## src/rtl/cic_decim_comb.sv

```systemverilog
// cic_decim_comb: decimator and N-stage comb section of a CIC decimation filter.
// Keeps every R-th enabled sample from the integrator chain and runs it through N
// first-difference stages (delay 1) in W-bit wrapping arithmetic. The result is
// registered with a one-cycle valid strobe.
// Optional build macro CIC_COMB_ROUND_EN: round half up when dropping the W-OW LSBs
// instead of plain truncation.
module cic_decim_comb #(
    parameter int W  = 10,
    parameter int R  = 8,
    parameter int N  = 3,
    parameter int OW = 10
) (
    input  logic          clk,
    input  logic          rstn,
    input  logic [W-1:0]  din,
    input  logic          din_en,
    input  logic          clr,
    output logic [OW-1:0] dout,
    output logic          dout_vld
);

    localparam int            PW      = (R > 1) ? $clog2(R) : 1;
    localparam logic [PW-1:0] PH_LAST = PW'(R - 1);

`ifdef CIC_COMB_ROUND_EN
    // Half an output LSB; zero when no bits are dropped.
    localparam logic [W-1:0] RND = (OW < W) ? (W'(1) << ((OW < W) ? (W - OW - 1) : 0))
                                            : {W{1'b0}};
`else
    localparam logic [W-1:0] RND = {W{1'b0}};
`endif

    logic [PW-1:0] r_phase;
    logic [W-1:0]  r_dly [N];
    logic [OW-1:0] r_dout;
    logic          r_vld;

    logic          w_dec_stb;
    logic [W-1:0]  w_stage_in [N];
    logic [W-1:0]  w_y;
    logic [W-1:0]  w_y_rnd;
    logic [OW-1:0] w_out;

    assign w_dec_stb = din_en && (r_phase == PH_LAST);

    // Comb chain: each stage subtracts its delayed input; stage inputs are kept
    // separately because the delay registers capture the input, not the output.
    always_comb begin
        logic [W-1:0] v;
        v = din;
        for (int k = 0; k < N; k++) begin
            w_stage_in[k] = v;
            v = v - r_dly[k];
        end
        w_y = v;
    end

    assign w_y_rnd = w_y + RND;
    assign w_out   = w_y_rnd[W-1:W-OW];

    // Decimation phase: counts enabled samples only, so din_en gaps never slip it.
    always_ff @(posedge clk or negedge rstn) begin
        if (!rstn) begin
            r_phase <= '0;
        end else if (clr) begin
            r_phase <= '0;
        end else if (din_en) begin
            r_phase <= (r_phase == PH_LAST) ? '0 : r_phase + PW'(1);
        end
    end

    // Comb history: updated only on kept samples.
    always_ff @(posedge clk or negedge rstn) begin
        if (!rstn) begin
            for (int k = 0; k < N; k++) r_dly[k] <= '0;
        end else if (clr) begin
            for (int k = 0; k < N; k++) r_dly[k] <= '0;
        end else if (w_dec_stb) begin
            for (int k = 0; k < N; k++) r_dly[k] <= w_stage_in[k];
        end
    end

    // Output register and one-cycle valid strobe; dout holds between strobes.
    always_ff @(posedge clk or negedge rstn) begin
        if (!rstn) begin
            r_dout <= '0;
            r_vld  <= 1'b0;
        end else if (clr) begin
            r_dout <= '0;
            r_vld  <= 1'b0;
        end else if (w_dec_stb) begin
            r_dout <= w_out;
            r_vld  <= 1'b1;
        end else begin
            r_vld  <= 1'b0;
        end
    end

    assign dout     = r_dout;
    assign dout_vld = r_vld;

endmodule

```

## config.mk

```make
export PLATFORM = asap7
export DESIGN_NAME = cic_decim_comb
export DESIGN_NICKNAME = d
export VERILOG_FILES = /design/src/rtl/cic_decim_comb.sv
export SDC_FILE = /design/constraint.sdc
export NUM_CORES = 1
export LEC_CHECK = 0
export BUFFER_PORTS_ARGS = -buffer_cell BUFx2_ASAP7_75t_R
export CAP_MARGIN = 20
export CORE_ASPECT_RATIO = 1.1
export CORE_MARGIN = 0.75
export CORE_UTILIZATION = 55
export CORNER = TC
export DETAILED_ROUTE_END_ITERATION = 8
export PLACE_DENSITY = 0.75
export SLEW_MARGIN = 20
export SYNTH_ARGS = -nofsm -noshare
export SYNTH_HDL_FRONTEND = slang
export SYNTH_SLANG_ARGS = --single-unit
```

## constraint.sdc

```tcl
# times in ps, capacitances in fF
create_clock -name clk -period 750 [get_ports clk]
set_clock_uncertainty 20 [all_clocks]
set_input_delay 150 -clock clk [delete_from_list [all_inputs] [get_ports clk]]
set_output_delay 150 -clock clk [all_outputs]
set_load 1 [all_outputs]
```

==> results of run 1 <==
power breakdown:
group	leakage, uW	internal [uW]	switching [uW]
Clock	0.000784	12.8	24.9
Sequential	0.00619	37.6	0.370
Combinational	0.0341	8.94	12.2
metrics by stage:
step | setup WS [ps] | TNS, ps | utilization
floorplan | 21.3 | 0 | -
global placement | -8.17 | -8.17 | 0.617
detailed placement | -12.9 | -12.9 | 0.617
CTS | 51.5 | 0 | 0.625
global route | 28.3 | 0 | 0.629
finish | 54.5 | 0 | 0.629
layout by cell type (no fill, tap or decap), drive strengths merged, types with 7 or more instances in the layout:
cell       Yosys  layout
AND2          11      11
BUF           19      35
OA31           7       7
XOR2           7       7
XNOR2         28      28
INV           30      32
NAND2         43      43
AND3          12      12
OA211         40      40
MAJ           15      15
OR2           12      12
AO21          15      15
OR3           10      10
FA             8       8
DFFASRHQN     44      44
TIEHI          1      44
registers in the layout (all words and copies together), names as in the netlist:
register	flops
dout_vld	1
dout	10
r_dly	30
r_phase	3
synthesized netlist by cell type, types with 9 or more instances:
library cell  count  share of area
AND2x2           11          0.019
XNOR2x1           9          0.032
BUFx2            15          0.022
MAJx2            15          0.040
OA211x2          40          0.094
OR3x1             9          0.016
XNOR2x2          19          0.061
AO21x1           15          0.026
AND3x1           12          0.021
OR2x2            12          0.021
NAND2x1          43          0.076
INVx1            30          0.026
DFFASRHQNx1      44           0.34
cells by family (layout without fill, tap and decap cells):
group | after synthesis | in the layout
flops | 44 | 44
other cells | 1 | 44
xor+xnor | 35 | 35
fa+ha+maj | 23 | 23
simple gates | 100 | 100
buf+inv | 49 | 67
compound gates | 91 | 91
routing by layer:
metal / GRT usage / share of wire / up-vias
M1: - / - / 1237
M5: 0.0184 / 0.021 / 0
M3: 0.173 / 0.54 / 113
M4: 0.0175 / 0.048 / 21
M7: 0 / 0 / -
M6: 0 / 0 / 0
M2: 0.179 / 0.39 / 1847
path summary, 6_finish.rpt:
| check | slack (ps) | end |
|---|---|---|
| max reg2reg | 66 | dout[9]$_DFFE_PN0P_ |
| min reg2reg | 46 | dout[5]$_DFFE_PN0P_ |
| max | 54 | dout[9]$_DFFE_PN0P_ |
| min | 46 | dout[5]$_DFFE_PN0P_ |
| max in group asynchronous | 565 | r_dly[15]$_DFFE_PN0P_ |
| min in group asynchronous | 105 | dout[0]$_DFFE_PN0P_ |
cell type report:
type,count,area [um^2],area share
sequential,44,16.7,0.303
multi-input combinational,249,30.1,0.546
timing repair buffer,29,2.30,0.0418
tap,72,2.10,0.0381
clock inverter,2,0.175,0.00318
clock buffer,6,0.539,0.00979
tie,44,1.92,0.0349
inverter,30,1.31,0.0238
worst max-delay path, cell delays in order:
cell and delay [ps]:
BUFx2 17, OR2x2 25, FAx1 84, FAx1 74
BUFx3 28, FAx1 22, INVx1 18, FAx1 23
INVx1 18, FAx1 23, INVx1 23, FAx1 33
INVx1 18, MAJx2 32, MAJx2 30, MAJx2 29
MAJx2 30, XNOR2x1 22, AOI21x1 13
==> out/qor.txt, run 1 <==
final hold vios = 0
Final ANT Viol Nets = 0
top_reg_cell synth = DFFASRHQNx1
DRC viols = 0
core area = 87.7 um^2
Post-CTS Setup Inserts = 0
syn_area_per_cell = 0.145 um^2
hold_buf cts = 0
Rel. slew slack = 0.387
hold_sp = dout[5]$_DFFE_PN0P_
Worst Setup Start Kind = primary input
Placed Area = 54.1 um^2
Hold Path Class = register to register
FF-to-FF Start = r_dly[20]$_DFFE_PN0P_
Starting Density = 0.567
Power Total = 96.8 uW
drt pass-1 iters = 4
first-pass GRT wire length = 1320 um
clock root buffer = BUFx2
CTS H-tree lvls = 2
complex-gate fraction of the synthesized area = 0.236
RSZ-0062 raised after global routing = no
Fillers = 493
worst reg2reg path depth = 18
Critical Path Start = din[0]
cts repair resizes = 0
CP Max Fanout = 2
placed instance count = 466
post-route cell area = 55.1 um^2
CP arrival = 714 ps
CTS buffer count = 5
Slew @ Worst Pin = 196 ps
largest family of logic cells by synthesized area = compound AO/OA/AOI/OAI gates
hold-critical path depth = 2
gpl congestion = 0.546
Simple-Gate Fraction of Synth Area = 0.181
M3 WL post-DR = 416 um
diode count = 0
clk slew on worst S/H paths = 46 ps
fmax = 1440 MHz
IO Pins = 25
Setup CP Type = primary input to register
xor-xnor portion of the synthesized cell area = 0.116
clk buf depth = 2
FFs w/ async S/R, synth = 1.00
Warnings, synthesis = 1
global route overflow = 0
clk sinks = 44
status = finished clean
area growth from synthesis to layout = 11.0%
Crit. End Element = register
crit share post-route = 0.927
endpoints failing setup = 0
Synth cell types = 39
post-synthesis adder-cell area fraction = 0.0725
min Tclk post-route = 696 ps
leakage dissipation = 0.0411 uW
drt total wl = 771 um
Vias per Instance = 6.76
Max Cap Violations = 0
CTS tree = built
Max rail drop VDD = 622 uV
vias after detailed routing = 3218
vias in the first global route = 3017
share of cells above drive strength 1 = 0.401
FP Rows = 36
Synth Cell Area = 49.7 um^2
number of port buffers = 24
routed wl M4 = 37 um
pin count of the biggest net entering global routing = 45
Max Slew Vio Count = 0
Clock Latency Late Sink = 58 ps
Cells after Synth = 343
HPWL after DPL = 543 um
Die X-Extent = 10.6 um
Total Routing Usage GR = 0.0802
sequential-to-total area share from yosys stat = 0.336
final net count = 425
PD cells = 1760 nW/um^2
DRT M2 WL = 300 um
FF+latch count, synth = 44
Crit path required time = 768 ps
Vert. Die Dim = 11.5 um
routed len/inst = 1.62 um
final std cells w/o fill = 476
Hold WS = 45.8 ps
DR iter-0 viols = 90
die area = 121 um^2
Note: power is estimated with default switching activity, not from simulation.
==> run 2, diff against run 1 <==
- ABC_AREA: unset -> 1
==> out/qor.txt, run 2 <==
status = finished clean
Max rail drop VDD = 852 uV (+37%)
Post-CTS Setup Inserts = 0 (unchanged)
Power Total = 109 uW (+13%)
cts repair resizes = 0 (unchanged)
CTS H-tree lvls = 2 (unchanged)
Slew @ Worst Pin = 209 ps (+12.7 ps)
Die X-Extent = 10.5 um (-0.42%)
slowest stage cell, crit path = FAx1
CP Max Fanout = 3 (+1)
vias in the first global route = 3132 (+3.8%)
PD cells = 1990 nW/um^2 (+13%)
FP Rows = 36 (unchanged)
commonest non-fill, non-tap cell in the layout = INVx1
vias after detailed routing = 3135 (-2.6%)
Cells after Synth = 376 (+9.6%)
Starting Density = 0.564 (-0.00211)
area growth from synthesis to layout = 11.7%
commonest non-fill, non-tap cells in the layout = INVx1, DFFASRHQNx1, TIEHIx1
Rel. slew slack = 0.347 (-0.0398)
leakage dissipation = 0.0355 uW (-14%)
share of cells above drive strength 1 = 0.185 (-0.216)
diode count = 0 (unchanged)
Final ANT Viol Nets = 0 (unchanged)
Clock Latency Late Sink = 56 ps (-2 ps)
ranking of synthesized cells by area = DFFASRHQNx1, INVx1, OAI21x1, AOI21x1, XOR2x2
core area = 87.1 um^2 (-0.60%)
CP arrival = 719 ps (+5 ps)
crit-path most repeated cell = FAx1
DR iter-0 viols = 62 (-31%)
Worst Setup Start Kind = primary input
gpl congestion = 0.533 (-2.4%)
Fillers = 487 (-1.2%)
endpoints failing setup = 0 (unchanged)
FF+latch count, synth = 44 (unchanged)
syn_area_per_cell = 0.131 um^2 (-9.7%)
Max Cap Violations = 0 (unchanged)
sequential-to-total area share from yosys stat = 0.339 (+0.00329)
Reg with most FFs = r_dly
Synth area leader = DFFASRHQNx1
RSZ-0062 raised after global routing = no
hold_buf cts = 0 (unchanged)
final net count = 464 (+9.2%)
Crit path required time = 766 ps (-2 ps)
min Tclk post-route = 703 ps (+7.03 ps)
top_reg_cell synth = DFFASRHQNx1
drt total wl = 719 um (-6.7%)
crit share post-route = 0.937 (+0.00938)
clk buf depth = 2 (unchanged)
Warnings, synthesis = 1 (unchanged)
Critical Path Max Stage Delay = 94 ps (+10 ps)
Largest register FFs = 30 (unchanged)
Vert. Die Dim = 11.4 um (-0.42%)
final hold vios = 0 (unchanged)
global route overflow = 0 (unchanged)
clk sinks = 44 (unchanged)
placed instance count = 507 (+8.8%)
FFs w/ async S/R, synth = 1.00 (unchanged)
most common cell in the netlist = INVx1
number of port buffers = 24 (unchanged)
Cell Chain, Critical Path = BUFx2 -> NOR2x1 -> INVx1 -> FAx1 -> FAx1 -> FAx1 -> INVx1 -> FAx1 -> INVx1 -> FAx1 -> INVx1 -> FAx1 -> INVx1 -> AOI21x1 -> OAI21x1 -> OAI21x1 -> AOI21x1 -> AND2x2 -> OAI21x1
IO Pins = 25 (unchanged)
fmax = 1420 MHz (-1.0%)
clk slew on worst S/H paths = 42 ps (-4 ps)
Crit. End Element = register
CTS buffer count = 5 (unchanged)
leading cell types by count after synthesis = INVx1, DFFASRHQNx1, NAND2x1, OAI21x1, NOR2x1
Max Slew Vio Count = 0 (unchanged)
Vias per Instance = 6.09 (-10%)
final std cells w/o fill = 515 (+8.2%)
first-pass GRT wire length = 1300 um (-1.4%)
Total Routing Usage GR = 0.0796 (-0.000603)
Setup CP Type = primary input to register
Yosys top cell area share = 0.339 (+0.00329)
Synth cell types = 29 (-26%)
Synth Cell Area = 49.2 um^2 (-0.97%)
clock root buffer = BUFx2
routed len/inst = 1.40 um (-14%)
HPWL after DPL = 544 um (+0.17%)
drt pass-1 iters = 3 (-1)
Hold Path Class = register to register
pin count of the biggest net entering global routing = 45 (unchanged)
die area = 120 um^2 (-0.83%)
utilization after layout = 0.630 (+0.00161)
CTS tree = built
DRC viols = 0 (unchanged)
==> run 2: changes by cell type after synthesis, moves of 13 or more <==
cell and delta:
INVx1 +54, OA211x2 -40, AOI21x1 +27, OAI21x1 +26, NOR2x1 +25, AO22x1 +17, MAJx2 -14, XNOR2x2 -13
==> run 2: final timing paths <==
check | start | to | slack [ps] | cells after the start
max | din[0] | dout[9]$_DFFE_PN0P_ | 47 | 19
min | dout[3]$_DFFE_PN0P_ | dout[3]$_DFFE_PN0P_ | 37 | 1
max reg2reg | r_dly[20]$_DFFE_PN0P_ | dout[9]$_DFFE_PN0P_ | 77 | 18
min reg2reg | dout[3]$_DFFE_PN0P_ | dout[3]$_DFFE_PN0P_ | 37 | 1
max in group asynchronous | rstn | dout[7]$_DFFE_PN0P_ | 565 | 1
min in group asynchronous | rstn | r_phase[1]$_DFFE_PN0P_ | 105 | 1
==> run 2: cell type report <==
class                           instances  area (um^2)  share of cell area
Sequential cell                        44         16.7               0.304
Tie cell                               44         1.92              0.0351
Multi-Input combinational cell        234         27.7               0.505
Clock buffer                            7        0.642              0.0117
Inverter                               88         3.94              0.0717
Tap cell                               72         2.10              0.0382
Timing Repair Buffer                   25         1.84              0.0335
Clock inverter                          1       0.0729             0.00133
==> run 2: metal layers <==
metal | global-route usage | wire length [um]
M5 | 0.0185 | 14
M6 | 0 | 0
M7 | 0 | 0
M4 | 0.0175 | 42
M3 | 0.171 | 389
M2 | 0.178 | 272
==> run 2: logic make-up after synthesis <==
kind of cell,Yosys count,share of synthesized area
DFF,44,0.339
xor gates and xnor gates,26,0.0854
other,1,0.000889
buffers and inverters,97,0.0964
and+or+nand+nor,87,0.171
adders and majority gates,9,0.0359
AOI/OAI and AO/OA,112,0.271
==> run 2: stage by stage <==
step / TNS, ps / area, um^2 / hold WS [ps] / setup slack, ps
after floorplan: 0 / 51.1 / 35.9 / 53.6
after global placement: -1.58 / 54.2 / 37.5 / -1.58
after detailed placement: -12.4 / 54.2 / 38.3 / -12.4
after CTS: 0 / 54.9 / 36.3 / 46.9
after global routing: 0 / 54.9 / 39.3 / 17.3
final: 0 / 54.9 / 36.6 / 47.5
==> run 2: power breakdown <==
group | internal, uW | total (uW) | switching, uW
Combinational | 12.5 | 34.8 | 22.2
Clock | 14.2 | 36.8 | 22.5
Sequential | 37.5 | 37.7 | 0.156
Total | 64.3 | 109 | 44.9
==> run 2: worst max-delay path: cells and delay by family <==
family,cells,cell delay (ps)
adders and majority gates,6,321
AOI/OAI and AO/OA,5,72
and+or+nand+nor,2,41
buffers and inverters,6,132
==> run 3, diff against run 2 <==
- CTS_BUF_LIST: unset -> BUFx4_ASAP7_75t_R
==> out/qor.txt, run 3 (synthesized netlist as in run 2, its figures left out) <==
Die X-Extent = 10.5 um (unchanged)
CTS H-tree lvls = 2 (unchanged)
reg-to-reg slack, setup = 84 ps (+7 ps)
Placed Area = 54.2 um^2 (unchanged)
leakage dissipation = 0.0355 uW (+0.14%)
area growth from synthesis to layout = 11.7% (about the same)
Clock Latency Late Sink = 57 ps (about the same)
gpl congestion = 0.533 (unchanged)
fmax = 1430 MHz (+0.57%)
CP Depth = 19 (unchanged)
Max Cap Violations = 0 (unchanged)
crit-path most repeated cell = FAx1
DR iter-0 viols = 68 (+9.7%)
clk buf depth = 2 (unchanged)
min Tclk post-route = 699 ps (-3.99 ps)
Critical Path Max Stage Delay = 94 ps (about the same)
RSZ-0062 raised after global routing = no
post-route cell area = 54.9 um^2 (about the same)
share of cells above drive strength 1 = 0.185 (unchanged)
status = finished clean
Crit. End Element = register
Final ANT Viol Nets = 0 (unchanged)
number of port buffers = 24 (unchanged)
vias in the first global route = 3119 (-0.42%)
Total Routing Usage GR = 0.0797 (+0.000177)
final hold vios = 0 (unchanged)
die area = 120 um^2 (unchanged)
final net count = 464 (unchanged)
commonest non-fill, non-tap cells in the layout = INVx1, DFFASRHQNx1, TIEHIx1
Logic pwr share = 0.314 (-0.004)
CTS tree = built
routed len/inst = 1.39 um (-0.70%)
crit share post-route = 0.931 (-0.00532)
Vias per Instance = 6.02 (-1.1%)
hold_buf cts = 0 (unchanged)
cts repair resizes = 0 (unchanged)
Crit path required time = 769 ps (+3 ps)
CP arrival = 717 ps (about the same)
Rel. slew slack = 0.366 (+0.0190)
endpoints failing setup = 0 (unchanged)
worst slack, placed = -12.4 ps (unchanged)
Flop pwr share = 0.343 (-0.002)
CP delay by family, top = adder cells
Vert. Die Dim = 11.4 um (unchanged)
HPWL after DPL = 544 um (unchanged)
slowest stage cell, crit path = FAx1
Slew @ Worst Pin = 203 ps (-6.07 ps)
FP Rows = 36 (unchanged)
core area = 87.1 um^2 (unchanged)
drt total wl = 714 um (-0.70%)
Switch Pwr = 44.9 uW (+0.10%)
DRC viols = 0 (unchanged)
first-pass GRT wire length = 1300 um (about the same)
clk sinks = 44 (unchanged)
Largest register FFs = 30 (unchanged)
CP Buf/Inv Count = 6 (unchanged)
clock root buffer = BUFx4
clk slew on worst S/H paths = 26 ps (-16 ps)
drt pass-1 iters = 3 (unchanged)
diode count = 0 (unchanged)
PD cells = 2010 nW/um^2 (+1.2%)
Max rail drop VDD = 745 uV (-13%)
Starting Density = 0.564 (unchanged)
Hold Path Class = register to register
Pint = 65.6 uW (+2.1%)
CP Max Fanout = 3 (unchanged)
Reg with most FFs = r_dly
Clk pwr share = 0.343 (+0.006)
CTS buffer count = 5 (unchanged)
commonest non-fill, non-tap cell in the layout = INVx1
Worst Setup Start Kind = primary input
Sw Ratio = 0.406 (-0.00473)
Final WS setup = 51.5 ps (+3.99 ps)
Max Slew Vio Count = 0 (unchanged)
IO Pins = 25 (unchanged)
global route overflow = 0 (unchanged)
hold-critical path depth = 1 (unchanged)
Cell Chain, Critical Path = BUFx2 -> NOR2x1 -> INVx1 -> FAx1 -> FAx1 -> FAx1 -> INVx1 -> FAx1 -> INVx1 -> FAx1 -> INVx1 -> FAx1 -> INVx1 -> AOI21x1 -> OAI21x1 -> OAI21x1 -> AOI21x1 -> AND2x2 -> OAI21x1
Setup CP Type = primary input to register
pin count of the biggest net entering global routing = 45 (unchanged)
Post-CTS Setup Inserts = 0 (unchanged)
worst reg2reg path depth = 18 (unchanged)
vias after detailed routing = 3099 (-1.1%)
## run 3: path summary, 6_finish.rpt
path / start / end
max: din[0] / dout[9]$_DFFE_PN0P_
min: dout[3]$_DFFE_PN0P_ / dout[3]$_DFFE_PN0P_
max in group asynchronous: rstn / dout[9]$_DFFE_PN0P_
max reg2reg: r_dly[20]$_DFFE_PN0P_ / dout[9]$_DFFE_PN0P_
min reg2reg: dout[3]$_DFFE_PN0P_ / dout[3]$_DFFE_PN0P_
min in group asynchronous: rstn / r_phase[1]$_DFFE_PN0P_
## run 3: metrics by stage
| stage | std cells | hold slack, ps | TNS [ps] | utilization | total power (uW) |
|---|---|---|---|---|---|
| floorplan | 419 | 35.9 | 0 | - | 69.2 |
| global placement | 507 | 37.5 | -1.58 | 0.622 | 73.7 |
| detailed placement | 507 | 38.3 | -12.4 | 0.622 | 74.1 |
| CTS | 515 | 37.7 | 0 | 0.631 | 112 |
| global route | 515 | 40.1 | 0 | 0.631 | 116 |
| finish | 515 | 37.9 | 0 | 0.631 | 111 |
## run 3: final cells by class
type | count | area [um^2]
inverters | 88 | 3.94
well taps | 72 | 2.10
clock inverters | 2 | 0.131
clock buffers | 6 | 0.612
repair buffers | 25 | 1.84
flip-flops and latches | 44 | 16.7
tie cells | 44 | 1.92
multi-input cells | 234 | 27.7
fillers | 489 | 32.2
## run 3: power groups by stage
stage	clock, uW	combinational [uW]	sequential [uW]
after floorplan	0	30.0	39.2
after global placement	0	34.5	39.2
after detailed placement	0	34.9	39.2
after CTS	39.2	34.9	37.9
after global routing	41.3	36.9	37.9
final	38.0	34.7	37.9
## run 3: worst register-to-register path: stages, from the launching register on
cell and delay, ps:
DFFASRHQNx1 74, NOR2x1 25, INVx1 16, FAx1 94
FAx1 56, FAx1 40, INVx1 29, FAx1 66
INVx1 26, FAx1 36, INVx1 20, FAx1 29
INVx1 22, AOI21x1 16, OAI21x1 16, OAI21x1 15
AOI21x1 15, AND2x2 23, OAI21x1 11
## run 3: per-layer routing
layer,track usage,wire length (um)
M2,0.180,269
M3,0.169,382
M4,0.0185,47
M5,0.0195,15
M6,0,0
M7,0,0
